The PDK used here is IHP SG13G2 with a modified .lib file: the timing, capacitance and power values were changed, while the .lef, .gds and wire RC files are unchanged. All results below are for the modified .lib, and differ from what the original PDK gives.

==> src/rtl/player_motion_ctrl.sv <==
// rtl/player_motion_ctrl.sv - per-player frame-gated jump/gravity motion sequencer
// Optional jump buffer in FALL enabled by defining PLAYER_JUMP_BUFFER_EN.
module player_motion_ctrl #(
    parameter logic [7:0] UP_CODE    = 8'h52,
    parameter logic [7:0] LEFT_CODE  = 8'h50,
    parameter logic [7:0] RIGHT_CODE = 8'h4f,
    parameter int         X_STEP     = 2,
    parameter int         JUMP_V0    = 8,
    parameter int         GRAVITY    = 1,
    parameter int         MAX_FALL   = 8,
    parameter int         BUF_FRAMES = 4
) (
    input  logic        Clk,
    input  logic        Reset,
    input  logic        frame_clk,
    input  logic [15:0] keycode,
    input  logic        on_ground,
    input  logic        head_blocked,
    output logic [9:0]  x_vel,
    output logic [9:0]  y_vel,
    output logic [1:0]  state,
    output logic        jump_start
);

    typedef enum logic [1:0] {
        GROUND  = 2'b00,
        RISE    = 2'b01,
        FALL    = 2'b10,
        ILLEGAL = 2'b11
    } state_t;

    localparam logic signed [9:0] X_S    = 10'(X_STEP);
    localparam logic signed [9:0] JV_S   = 10'(JUMP_V0);
    localparam logic signed [9:0] GRAV_S = 10'(GRAVITY);
    localparam logic signed [9:0] MAXF_S = 10'(MAX_FALL);
    localparam logic signed [9:0] ZERO_S = 10'sd0;

    state_t            cur_state, nxt_state;
    logic signed [9:0] y_q, y_d, x_q, x_d, nv;
    logic              fs1, fs2, fs3, tick;
    logic              up, left, right, up_prev, jump_edge, launch;

    // fs3 remembers the synced level so a held frame_clk yields one tick
    always_ff @(posedge Clk or posedge Reset) begin
        if (Reset) begin
            fs1 <= 1'b0;
            fs2 <= 1'b0;
            fs3 <= 1'b0;
        end else begin
            fs1 <= frame_clk;
            fs2 <= fs1;
            fs3 <= fs2;
        end
    end

    assign tick      = fs2 & ~fs3;
    assign up        = (keycode[15:8] == UP_CODE);
    assign left      = (keycode[7:0] == LEFT_CODE);
    assign right     = (keycode[7:0] == RIGHT_CODE);
    assign jump_edge = up & ~up_prev;
    assign nv        = y_q + GRAV_S;

`ifdef PLAYER_JUMP_BUFFER_EN
    logic [7:0] buf_cnt;

    always_ff @(posedge Clk or posedge Reset) begin
        if (Reset) begin
            buf_cnt <= 8'd0;
        end else if (tick) begin
            if (launch)
                buf_cnt <= 8'd0;
            else if (cur_state == FALL && jump_edge)
                buf_cnt <= 8'(BUF_FRAMES);
            else if (buf_cnt != 8'd0)
                buf_cnt <= buf_cnt - 8'd1;
        end
    end
`endif

    always_comb begin
        nxt_state = cur_state;
        y_d       = y_q;
        launch    = 1'b0;
        if (left)
            x_d = -X_S;
        else if (right)
            x_d = X_S;
        else
            x_d = ZERO_S;

        case (cur_state)
            GROUND: begin
                if (jump_edge && on_ground) begin
                    nxt_state = RISE;
                    y_d       = -JV_S;
                    launch    = 1'b1;
                end else if (!on_ground) begin
                    nxt_state = FALL;
                    y_d       = GRAV_S;
                end else begin
                    y_d = ZERO_S;
                end
            end
            RISE: begin
                // a ceiling hit wins even if the sprite also reports ground
                if (head_blocked) begin
                    nxt_state = FALL;
                    y_d       = ZERO_S;
                end else begin
                    y_d = nv;
                    if (nv >= ZERO_S)
                        nxt_state = FALL;
                end
            end
            FALL: begin
                if (on_ground) begin
                    nxt_state = GROUND;
                    y_d       = ZERO_S;
`ifdef PLAYER_JUMP_BUFFER_EN
                    if (buf_cnt != 8'd0) begin
                        nxt_state = RISE;
                        y_d       = -JV_S;
                        launch    = 1'b1;
                    end
`endif
                end else begin
                    y_d = (nv > MAXF_S) ? MAXF_S : nv;
                end
            end
            default: begin
                nxt_state = FALL;
                y_d       = ZERO_S;
            end
        endcase
    end

    always_ff @(posedge Clk or posedge Reset) begin
        if (Reset) begin
            cur_state  <= GROUND;
            y_q        <= ZERO_S;
            x_q        <= ZERO_S;
            jump_start <= 1'b0;
            up_prev    <= 1'b1;
        end else begin
            jump_start <= tick & launch;
            if (tick) begin
                cur_state <= nxt_state;
                y_q       <= y_d;
                x_q       <= x_d;
                up_prev   <= up;
            end
        end
    end

    assign state = cur_state;
    assign x_vel = x_q;
    assign y_vel = y_q;

endmodule
==> config.mk <==
export PLATFORM = ihp-sg13g2
export DESIGN_NAME = player_motion_ctrl
export DESIGN_NICKNAME = d
export VERILOG_FILES = /design/src/rtl/player_motion_ctrl.sv
export SDC_FILE = /design/constraint.sdc
export NUM_CORES = 1
export LEC_CHECK = 0
export BUFFER_PORTS_ARGS = -buffer_cell sg13g2_buf_2
export CORE_ASPECT_RATIO = 1.2
export CORE_MARGIN = 18
export CORE_UTILIZATION = 40
export CTS_CLUSTER_DIAMETER = 200
export DETAILED_ROUTE_END_ITERATION = 10
export LIB_FILES = /design/modified/sg13g2_stdcell_typ_1p20V_25C.lib
export PLACE_DENSITY_LB_ADDON = 0.05
export SETUP_SLACK_MARGIN = 0.02
export SLEW_MARGIN = 10
export SYNTH_ARGS = -nofsm -noshare
export SYNTH_HDL_FRONTEND = slang
export SYNTH_SLANG_ARGS = --single-unit
==> constraint.sdc <==
create_clock -name Clk -period 2.76 [get_ports Clk]
set_clock_uncertainty 0.1 [all_clocks]
set_input_delay 0.552 -clock Clk [delete_from_list [all_inputs] [get_ports Clk]]
set_output_delay 0.552 -clock Clk [all_outputs]
set_load 0.05 [all_outputs]
==> ihp-sg13g2_excerpts/config.mk <==
# From ihp-sg13g2/config.mk (excerpt)
# A value set with ?= is a default, which the design's own settings replace.
export DONT_USE_CELLS += \
sg13g2_lgcp_1 \
sg13g2_sighold \
sg13g2_slgcp_1 \
sg13g2_dfrbp_2
export CORE_MARGIN ?= 17.5
export PLACE_DENSITY ?= 0.65
export MIN_ROUTING_LAYER    ?= Metal2
export MAX_ROUTING_LAYER    ?= Metal5
==> ihp-sg13g2_excerpts/tech.lef <==
# From ihp-sg13g2/lef/sg13g2_tech.lef (excerpt)
LAYER Metal1
  TYPE ROUTING ;
  DIRECTION HORIZONTAL ;
  PITCH 0.42 ;
  WIDTH 0.16 ;
END Metal1
LAYER Metal2
  TYPE ROUTING ;
  DIRECTION VERTICAL ;
  PITCH 0.48 ;
  WIDTH 0.20 ;
END Metal2
LAYER Metal3
  TYPE ROUTING ;
  DIRECTION HORIZONTAL ;
  PITCH 0.42 ;
  WIDTH 0.20 ;
END Metal3
LAYER Metal4
  TYPE ROUTING ;
  DIRECTION VERTICAL ;
  PITCH 0.48 ;
  WIDTH 0.20 ;
END Metal4
LAYER Metal5
  TYPE ROUTING ;
  DIRECTION HORIZONTAL ;
  PITCH 0.42 ;
  WIDTH 0.20 ;
END Metal5
# From ihp-sg13g2/lef/sg13g2_stdcell.lef (excerpt)
SITE CoreSite
  CLASS CORE ;
  SIZE 0.48 BY 3.78 ;
END CoreSite
==> ihp-sg13g2_excerpts/setRC.tcl <==
# From ihp-sg13g2/setRC.tcl (excerpt)
# Resistance in kohm and capacitance in pF, per um of wire. Final timing uses extracted values instead.
set_layer_rc -layer Metal2 -resistance 2.53519E-03 -capacitance 1.69121E-04
set_layer_rc -layer Metal3 -resistance 1.54329E-03 -capacitance 1.82832E-04
set_layer_rc -layer Metal4 -resistance 6.31424E-04 -capacitance 1.66454E-04
set_layer_rc -layer Metal5 -resistance 6.84051E-04 -capacitance 8.57431E-05
set_wire_rc -signal -resistance 2.07259E-03 -capacitance 1.73072E-04
set_wire_rc -clock -resistance 2.48603E-03 -capacitance 1.44812E-04
==> ihp-sg13g2_excerpts/modified/cells.lib <==
/* modified .lib: these are not the original PDK's values */
/* Excerpt of the modified library that the flow read. Cells: for some kinds of gate, the type with
   the most instances after synthesis. Some cells of the worst setup path after layout are included.
   Some of that path's arcs have their delay table, with only the index points near the path's slews
   and loads. Where several tables fit an arc's edges, the slowest sets its delay; tables that set
   no delay on this path are left out. The other tables are samples, cut to their first index
   points. Everything else is left out. */
/* /design/modified/sg13g2_stdcell_typ_1p20V_25C.lib (modified) */
library (sg13g2_stdcell_typ_1p20V_25C) {
  delay_model : table_lookup;
  capacitive_load_unit (1,pf);
  leakage_power_unit : "1pW";
  time_unit : "1ns";
  voltage_unit : "1V";
  nom_voltage : 1.2;
  power_lut_template (POWER_7x7ds1) {
    variable_1 : input_transition_time;
    variable_2 : total_output_net_capacitance;
  }
  lu_table_template (TIMING_DELAY_7x7ds1) {
    variable_1 : input_net_transition;
    variable_2 : total_output_net_capacitance;
  }
  power_lut_template (passive_POWER_7x1ds1) {
    variable_1 : input_transition_time;
  }
  cell (sg13g2_a21oi_1) {
    area : 9.072;
    cell_leakage_power : 138.517;
    pin (Y) {
      direction : "output";
      function : "!((A1*A2)+B1)";
    }
    pin (A1) {
      direction : "input";
      capacitance : 0.00319476;
    }
    pin (A2) {
      direction : "input";
      capacitance : 0.00323246;
    }
    pin (B1) {
      direction : "input";
      capacitance : 0.00305099;
    }
  }
  cell (sg13g2_a221oi_1) {
    area : 14.5152;
    pin (Y) {
      direction : "output";
      function : "!((A1*A2)+(B1*B2)+C1)";
      timing () {
        related_pin : "B1";
        timing_sense : negative_unate;
        timing_type : combinational;
        when : "(A1 * !A2 * B2 * !C1)";
        cell_fall (TIMING_DELAY_7x7ds1) {
          index_1 ("0.0186, 0.0966, 0.174");
          index_2 ("0.001, 0.0234");
          values ( \
            "0.0827146, 0.254383", \
            "0.139796, 0.330989", \
            "0.176131, 0.398598" \
          );
        }
      }
    }
    pin (A1) {
      direction : "input";
      capacitance : 0.00314454;
    }
    pin (A2) {
      direction : "input";
      capacitance : 0.00318262;
    }
    pin (B1) {
      direction : "input";
      capacitance : 0.0031;
    }
    pin (B2) {
      direction : "input";
      capacitance : 0.00320183;
    }
    pin (C1) {
      direction : "input";
      capacitance : 0.00302725;
    }
  }
  cell (sg13g2_and4_1) {
    area : 14.5152;
    cell_leakage_power : 154.947;
    pin (X) {
      direction : "output";
      function : "(A*B*C*D)";
      timing () {
        related_pin : "A";
        timing_sense : positive_unate;
        timing_type : combinational;
        cell_rise (TIMING_DELAY_7x7ds1) {
          index_1 ("0.0186, 0.0966, 0.174");
          index_2 ("0.001, 0.0234, 0.039");
          values ( \
            "0.124023, 0.214348, 0.264018", \
            "0.156807, 0.24788, 0.297461", \
            "0.183583, 0.275656, 0.325567" \
          );
        }
      }
    }
    pin (A) {
      direction : "input";
      capacitance : 0.00239347;
    }
    pin (B) {
      direction : "input";
      capacitance : 0.00252075;
    }
    pin (C) {
      direction : "input";
      capacitance : 0.0025161;
    }
    pin (D) {
      direction : "input";
      capacitance : 0.00252414;
    }
  }
  cell (sg13g2_buf_1) {
    area : 7.2576;
    cell_leakage_power : 154.444;
    pin (X) {
      direction : "output";
      function : "A";
      internal_power () {
        related_pin : "A";
        rise_power (POWER_7x7ds1) {
          index_1 ("0.0186, 0.0966, 0.174");
          index_2 ("0.001, 0.0234, 0.039");
          values ( \
            "0.00754303, 0.00808423, 0.00807033", \
            "0.00718483, 0.00762843, 0.0077298", \
            "0.00723497, 0.00756039, 0.00757177" \
          );
        }
      }
    }
    pin (A) {
      direction : "input";
      capacitance : 0.00287451;
    }
  }
  cell (sg13g2_buf_2) {
    area : 9.072;
    pin (X) {
      direction : "output";
      function : "A";
      timing () {
        related_pin : "A";
        timing_sense : positive_unate;
        timing_type : combinational;
        cell_fall (TIMING_DELAY_7x7ds1) {
          index_1 ("0.174, 0.3294");
          index_2 ("0.001, 0.0468");
          values ( \
            "0.206009, 0.316042", \
            "0.263218, 0.381339" \
          );
        }
      }
    }
    pin (A) {
      direction : "input";
      capacitance : 0.00332646;
    }
  }
  cell (sg13g2_dfrbpq_1) {
    area : 48.9888;
    cell_leakage_power : 684.091;
    pin (Q) {
      direction : "output";
      function : "IQ";
    }
    pin (CLK) {
      direction : "input";
      capacitance : 0.00373907;
      internal_power () {
        rise_power (passive_POWER_7x1ds1) {
          index_1 ("0.0186, 0.0966");
          values ( \
            "0.0125934, 0.012153" \
          );
        }
      }
    }
    pin (D) {
      direction : "input";
      capacitance : 0.00191649;
    }
    pin (RESET_B) {
      direction : "input";
      capacitance : 0.00686699;
    }
    ff (IQ,IQN) {
      clear : "RESET_B'";
      clocked_on : "CLK";
      next_state : "D";
    }
  }
  cell (sg13g2_dfrbpq_2) {
    area : 50.8032;
    pin (Q) {
      direction : "output";
      function : "IQ";
      timing () {
        related_pin : "CLK";
        timing_sense : non_unate;
        timing_type : rising_edge;
        cell_rise (TIMING_DELAY_7x7ds1) {
          index_1 ("0.0186, 0.0966, 0.174");
          index_2 ("0.001, 0.0468");
          values ( \
            "0.262942, 0.375615", \
            "0.321894, 0.434552", \
            "0.362223, 0.474856" \
          );
        }
      }
    }
    pin (CLK) {
      direction : "input";
      capacitance : 0.00375173;
    }
    pin (D) {
      direction : "input";
      capacitance : 0.00192143;
    }
    pin (RESET_B) {
      direction : "input";
      capacitance : 0.00692647;
    }
    ff (IQ,IQN) {
      clear : "RESET_B'";
      clocked_on : "CLK";
      next_state : "D";
    }
  }
  cell (sg13g2_inv_1) {
    area : 5.4432;
    cell_leakage_power : 53.5527;
    pin (Y) {
      direction : "output";
      function : "!(A)";
      timing () {
        related_pin : "A";
        timing_sense : negative_unate;
        timing_type : combinational;
        cell_rise (TIMING_DELAY_7x7ds1) {
          index_1 ("0.0186, 0.0966");
          index_2 ("0.001, 0.0234, 0.039");
          values ( \
            "0.0240607, 0.0993294, 0.14992", \
            "0.0466051, 0.149033, 0.20164" \
          );
        }
      }
    }
    pin (A) {
      direction : "input";
      capacitance : 0.00346961;
    }
  }
  cell (sg13g2_nand2_1) {
    area : 7.2576;
    cell_leakage_power : 76.3709;
    pin (Y) {
      direction : "output";
      function : "!(A*B)";
    }
    pin (A) {
      direction : "input";
      capacitance : 0.00320338;
    }
    pin (B) {
      direction : "input";
      capacitance : 0.00330571;
    }
  }
  cell (sg13g2_nand3_1) {
    area : 9.072;
    pin (Y) {
      direction : "output";
      function : "!(A*B*C)";
      timing () {
        related_pin : "B";
        timing_sense : negative_unate;
        timing_type : combinational;
        cell_rise (TIMING_DELAY_7x7ds1) {
          index_1 ("0.0966, 0.174, 0.3294");
          index_2 ("0.001, 0.0234");
          values ( \
            "0.104396, 0.249654", \
            "0.131998, 0.313671", \
            "0.168183, 0.414177" \
          );
        }
      }
    }
    pin (A) {
      direction : "input";
      capacitance : 0.00319654;
    }
    pin (B) {
      direction : "input";
      capacitance : 0.00334053;
    }
    pin (C) {
      direction : "input";
      capacitance : 0.00330688;
    }
  }
  cell (sg13g2_nor3_1) {
    area : 9.072;
    cell_leakage_power : 61.8047;
    pin (Y) {
      direction : "output";
      function : "!(A+B+C)";
      timing () {
        related_pin : "A";
        timing_sense : negative_unate;
        timing_type : combinational;
        cell_rise (TIMING_DELAY_7x7ds1) {
          index_1 ("0.0186, 0.0966");
          index_2 ("0.001, 0.0234");
          values ( \
            "0.14816, 0.531912", \
            "0.197516, 0.584759" \
          );
        }
      }
    }
    pin (A) {
      direction : "input";
      capacitance : 0.00421537;
    }
    pin (B) {
      direction : "input";
      capacitance : 0.00423116;
    }
    pin (C) {
      direction : "input";
      capacitance : 0.00405826;
    }
  }
  cell (sg13g2_o21ai_1) {
    area : 9.072;
    cell_leakage_power : 145.636;
    pin (Y) {
      direction : "output";
      function : "!((A1+A2)*B1)";
      timing () {
        related_pin : "B1";
        timing_sense : negative_unate;
        timing_type : combinational;
        when : "(!A1 * A2)";
        cell_rise (TIMING_DELAY_7x7ds1) {
          index_1 ("0.0186, 0.0966, 0.174");
          index_2 ("0.001, 0.0234");
          values ( \
            "0.0453455, 0.179683", \
            "0.0864862, 0.254753", \
            "0.108146, 0.317368" \
          );
        }
      }
      internal_power () {
        related_pin : "B1";
        rise_power (POWER_7x7ds1) {
          index_1 ("0.0186, 0.0966");
          index_2 ("0.001, 0.0234, 0.039");
          values ( \
            "0.00184697, 0.00240706, 0.00239875", \
            "0.00167971, 0.00214965, 0.00219215" \
          );
        }
      }
    }
    pin (A1) {
      direction : "input";
      capacitance : 0.00394471;
    }
    pin (A2) {
      direction : "input";
      capacitance : 0.0039085;
    }
    pin (B1) {
      direction : "input";
      capacitance : 0.00375527;
    }
  }
  cell (sg13g2_or4_1) {
    area : 14.5152;
    cell_leakage_power : 94.3228;
    pin (X) {
      direction : "output";
      function : "(A+B+C+D)";
      timing () {
        related_pin : "A";
        timing_sense : positive_unate;
        timing_type : combinational;
        cell_fall (TIMING_DELAY_7x7ds1) {
          index_1 ("0.0966, 0.174, 0.3294");
          index_2 ("0.001, 0.0234, 0.039, 0.0648");
          values ( \
            "0.384643, 0.542015, 0.617641, 0.72943", \
            "0.418832, 0.577338, 0.652326, 0.765241", \
            "0.469833, 0.632235, 0.70853, 0.822013" \
          );
        }
      }
    }
    pin (A) {
      direction : "input";
      capacitance : 0.0031313;
    }
    pin (B) {
      direction : "input";
      capacitance : 0.00302155;
    }
    pin (C) {
      direction : "input";
      capacitance : 0.00298191;
    }
    pin (D) {
      direction : "input";
      capacitance : 0.00288257;
    }
  }
  cell (sg13g2_tielo) {
    area : 7.2576;
    cell_leakage_power : 63.0543;
    pin (L_LO) {
      direction : "output";
      function : "0";
    }
  }
  cell (sg13g2_xnor2_1) {
    area : 14.5152;
    cell_leakage_power : 222.034;
    pin (Y) {
      direction : "output";
      function : "!(A^B)";
      timing () {
        related_pin : "A";
        timing_sense : non_unate;
        timing_type : combinational;
        cell_rise (TIMING_DELAY_7x7ds1) {
          index_1 ("0.0186, 0.0966, 0.174");
          index_2 ("0.001, 0.0234");
          values ( \
            "0.103353, 0.354188", \
            "0.155682, 0.415308", \
            "0.18819, 0.468097" \
          );
        }
      }
    }
    pin (A) {
      direction : "input";
      capacitance : 0.00702724;
    }
    pin (B) {
      direction : "input";
      capacitance : 0.00636039;
    }
  }
}
# results with the modified .lib
# Word level (Yosys, flattened, before mapping)
# Index checks and enable logic that the tools add are counted.
word_totals:
  regBits: 27
  out_inout_bits: 23
  input_bits: 21
  word_cells: 43
classes:
  n_mux: 16
  n_addsub: 1
  bitwise_logic: 5
  eq_ne: 8
  n_reduce_logical: 3
  magnitude_cmp: 2
op_table:
  columns: ["op", "n"]
  rows:
  - ["$mux W10", 5]
  - ["$pmux W10 S3", 1]
  - ["$eq A8 B7 Y1 const B", 3]
  - ["$mux W2", 6]
  - ["$add A10 B2 Y10 const B", 1]
  - ["$ge A10 B1 Y1 const B", 1]
  - ["$gt A10 B5 Y1 const B", 1]
  - ["$ne A3 B3 Y1 const B", 2]
  - ["$pmux W2 S3", 1]
  - ["$reduce_and A4 Y1", 1]
  - ["$and A1 B1 Y1", 3]
  - ["$mux W1", 3]
  - ["$eq A2 B1 Y1 const B", 1]
  - ["$eq A2 B2 Y1 const B", 1]
  - ["$logic_not A2 Y1", 1]
  - ["$ne A2 B2 Y1 const B", 1]
  - ["$not A1 Y1", 2]
  - ["$logic_and A1 B1 Y1", 1]

# Depth between registers and ports, before layout
logic_depth:
  word_depth: 6
  ltp_mapped: 8

# Least setup slack after synthesis
# No wires, ideal clock.
synth_path:
  kind: "reg-to-reg"
  from: "reg y_q[3] (netlist: y_vel[3])"
  to: "reg y_q[0] (netlist: y_vel[0])"
  setup_ns: 0.238
  path_stages_with_launch: 8
  path_slack_ns: -0.098
  arrival_ns: 2.521
  synth_period_minus_slack_ns: 2.858
  path_cell_list: "dfrbpq_1 nand4_1 nand3_1 a221oi_1 or4_1 buf_4 a221oi_1 a21oi_1"
synth_between:
  elab_chain_cells: 5
synth_lines:
  columns: ["item", "line", "rtl"]
  rows:
  - ["from (decl)", "39", "logic signed [9:0] y_q, y_d, x_q, x_d, nv;"]
  - ["from (signal assigned)", "148", "y_q <= y_d;"]
  - ["$add A10 B2 Y10", "61", "assign nv = y_q + GRAV_S;"]
  - ["$gt A10 B5 Y1", "127", "y_d = (nv > MAXF_S) ? MAXF_S : nv;"]
  - ["$mux W10", "127", null]
  - ["$mux W10", "116", "if (on_ground) begin"]
  - ["$pmux W10 S3", "91", "case (cur_state)"]
# Every way passes these cells.
# A chain may end at the register's enable or synchronous reset.

# Final worst setup path
layout_path:
  from: "reg y_q[0] (netlist: y_vel[0])"
  to: "reg y_q[6] (netlist: y_vel[6])"
layout_between:
  elab_chain_cells: 5
  elab_cells_between_ends: 6
layout_lines:
  columns: ["item", "line"]
  rows:
  - ["$add A10 B2 Y10 *", "61"]
  - ["$gt A10 B5 Y1", "127"]
  - ["$mux W10", "127"]
  - ["$mux W10", "116"]
  - ["$pmux W10 S3 *", "91"]
# Mark *: on every way between the ends. The rest lies on a longest branch, timed or not.

# The excerpt's cells in the synthesized netlist
synth_cells_by_type:
  columns: ["cell_type", "n", "total_area_um2"]
  rows:
  - ["dfrbpq_1", 19, 930.8]
  - ["o21ai_1", 16, 145.2]
  - ["buf_1", 13, 94.3]
  - ["nand2_1", 13, 94.3]
  - ["a21oi_1", 9, 81.6]
  - ["nor3_1", 9, 81.6]
  - ["inv_1", 9, 49.0]
  - ["nand3_1", 8, 72.6]
  - ["and4_1", 5, 72.6]
  - ["a221oi_1", 2, 29.0]
  - ["or4_1", 1, 14.5]
  - ["xnor2_1", 1, 14.5]
  - ["tielo", 1, 7.3]
  - ["types not in the excerpt (13)", 35, 368.2]
  - ["total", 141, 2055.6]

# Cell delays on the worst setup path of the routed design
# Loads are pin plus wire capacitance. Wire resistance can move a delay away from a plain table lookup.
layout_path_start:
  kind: "reg-to-reg"
  launch_clk_at_ns: 0.3543
layout_path_arcs:
  columns: ["cell_type", "pins", "edge_in_out", "wire_delay_in_ns", "in_slew_ns", "fanout", "load_pF", "arc_delay_ns"]
  rows:
  - ["dfrbpq_2", "CLK to Q", "rise to rise", 0.0000, 0.0774, 7, 0.0337, 0.3873]
  - ["nand4_1", "D to Y", "rise to fall", 0.0006, 0.1240, 2, 0.0128, 0.3865]
  - ["nand3_1", "B to Y", "fall to rise", 0.0002, 0.3172, 1, 0.0055, 0.2139]
  - ["a221oi_1", "B1 to Y", "rise to fall", 0.0001, 0.1660, 1, 0.0049, 0.2106]
  - ["or4_1", "A to X", "fall to fall", 0.0000, 0.1942, 8, 0.0376, 0.6525]
  - ["buf_2", "A to X", "fall to fall", 0.0005, 0.2641, 3, 0.0201, 0.2868]
  - ["o21ai_1", "B1 to Y", "fall to rise", 0.0002, 0.0850, 1, 0.0054, 0.1128]
  - ["nand2_1", "A to Y", "rise to fall", 0.0001, 0.1692, 1, 0.0044, 0.1562]
layout_capture:
  arrival_ns: 2.7628
  t_required_ns: 2.8008
  path_slack_ns: 0.0380

# results with the modified .lib
==> results_dict.tcl <==
set metrics [dict create \
    status "finished, final reports clean" \
    start_util_pct 42.0 \
    gp_congestion 0.547 \
    cts_buffers 5 \
    drv_fanout 0 \
    ys_seq_area_share_pct 45.3 \
    power.density_nw_per_um2 329 \
    ys_warn_count 1 \
    cts-root-buf "buf_4" \
    syn_avg_cell_area_um2 14.6 \
    worst_slack_ns 0.0380 \
    slew_violations 0 \
    ff2ff_setup_slack_ns 0.04 \
    critical_path_class "flop to flop" \
    yosysUniqueCellTypes 26 \
    drcViolationCount 0 \
    drtIter0Drc 119 \
    fp.dieW_um 101 \
    clkLatencyLatePin_ns 0.36 \
    relSlewSlack_pct 80.1 \
    cts_tree "built" \
    synthFlopType "dfrbpq_1" \
    synth.top_cell.area_share_pct 45.3 \
    min_path_type "input pin to flop" \
    tns_ns 0 \
    grt_pass1_vias 1155 \
    synth_cells 141 \
    cts.htree.levels 2 \
    mostFrequentLayoutCells "44 x buf_2, 21 x buf_1, 16 x o21ai_1" \
    grt_max_degree 9 \
    worst_path_max_delay_cell "or4_1" \
    cp.arrival_ns 2.76 \
    drtPass1Iterations 4 \
    finalCriticalPeriod_ns 2.72 \
    ir_drop_uv 3300 \
    grtUsageTotal_pct 5.83 \
    final_common_cell "buf_2" \
    synth_nets 162 \
    max_freq_mhz 367 \
    hpwl_um 3600 \
    max_slew.worst_pin.slew_ns 0.498 \
    drive_gt1_share_pct 30.3 \
    clockBufferDepth 2 \
    coreArea_um2 4900 \
    gr-total-overflow 0 \
    dieArea_um2 11600 \
    rows 20 \
    cp_cell_sequence "nand4_1 > nand3_1 > a221oi_1 > or4_1 > buf_2 > o21ai_1 > nand2_1" \
    fin_crit_sh_pct 98.6 \
    dp_slack_ns -0.0885 \
    grt_pass1_wl_um 7380 \
    vias 1173 \
    hold_violations 0 \
    clkTransAtPathRegs_ns 0.08 \
    power.leakage_nw 173 \
    required_ns 2.80 \
    diodes 0 \
    nets 218 \
    endpoint_kind "flop" \
    portBuffers 42 \
    ios 44 \
    max_cap_violations 0 \
    totalWireLength_um 4650 \
    startpoint_type "flop" \
    cts.sinks 19 \
    cpPeakStageDelay_ns 0.65 \
    crit_fanout 8 \
    ant_nets 0 \
    setup-violations-final 0 \
    ys_seq_elements 19 \
    rsz0062_at_grt "true" \
    syn_to_final_growth_pct 26.2 \
    antenna_found_initial 0 \
    taps 0 \
    synth_area_um2 2060 \
    routedWlPerCell_um 23.5 \
    ys_top_cells_by_area "dfrbpq_1 45%, o21ai_1 7.1%, buf_1 4.6%" \
    yosys.area.top_type "dfrbpq_1" \
    die_h_um 115 \
    viasPerCell 5.92 \
]
==> synth_stat cells (2+ instances only) <==
library cell   n
a21o_1         2
a21oi_1        9
a221oi_1       2
a22oi_1        2
and2_1         5
and3_1         2
and4_1         5
buf_1         13
dfrbpq_1      19
inv_1          9
nand2_1       13
nand2b_1       4
nand3_1        8
nand4_1        5
nor2_1         5
nor2b_1        3
nor3_1         9
nor4_1         3
o21ai_1       16
==> critical path: cells and delay by family, from the launching register on <==
family                 cells  cell delay [ns]
AOI/OAI and AO/OA          2             0.32
buffers and inverters      1             0.29
DFF                        1             0.39
and+or+nand+nor            4             1.41
==> layer usage <==
| layer | track usage (%) | vias up | wire length, um |
|---|---|---|---|
| Metal5 | 0 | - | 3 |
| Metal2 | 15.7 | 521 | 2560 |
| Metal1 | - | 619 | - |
| Metal3 | 8.73 | 31 | 1980 |
| Metal4 | 0 | 2 | 105 |
==> worst paths after layout <==
check	start	end	cells past startpoint
worst max register to register	y_vel[0]	y_vel[6]	7
max in group asynchronous	Reset	y_vel[5]	3
worst min-delay path	frame_clk	fs1	1
worst min register to register	fs1	fs2	0
min in group asynchronous	Reset	fs1	2
worst max-delay path	y_vel[0]	y_vel[6]	7
==> logic make-up (layout without fill, tap and decap cells) <==
family	count (synthesis)	after routing	synth area share, %
AO/OA/AOI/OAI	31	31	14.7
XOR/XNOR	2	2	1.41
buffers and inverters	23	80	7.68
flip-flops	19	19	45.3
other	1	1	0.353
AND/OR/NAND/NOR	65	65	30.5
==> flip-flops by register name, summed over array words and instances (netlist names) <==
name        count
fs1             1
fs2             1
fs3             1
jump_start      1
state           2
up_prev         1
x_vel           2
y_vel          10
==> layout make-up <==
cell class / instances / area [um2]
fillers: 304 / 2300
clock inverters: 1 / 5.44
repair buffers: 63 / 537
inverters: 9 / 49.0
multi-input cells: 98 / 962
flip-flops and latches: 19 / 947
clock buffers: 7 / 87.1
tie cells: 1 / 7.26
==> power by group <==
group | internal [mW] | total [mW] | switching [mW]
Sequential | 0.461 | 0.483 | 0.0217
Combinational | 0.0811 | 0.193 | 0.112
Clock | 0.100 | 0.178 | 0.0778
==> stage by stage <==
step           total power [mW]  utilization, %  cells  instance area [um2]  hold slack, ns
6_report                  0.854            53.0    198                 2590           0.226
4_1_cts                   0.849            51.8    192                 2540           0.206
3_3_place_gp              0.673            49.8    183                 2440           0.199
5_1_grt                   0.889            53.0    198                 2590           0.182
2_1_floorplan             0.619               -    141                 2060           0.196
3_5_place_dp              0.675            49.8    183                 2440           0.197
==> timing repair <==
item	in CTS	in global routing
gates resized for setup	0	7
endpoints found under the setup margin	5	7
pin swaps	2	9
setup buffers	1	6
hold buffers	0	0
(Power assumes the default switching activity.)
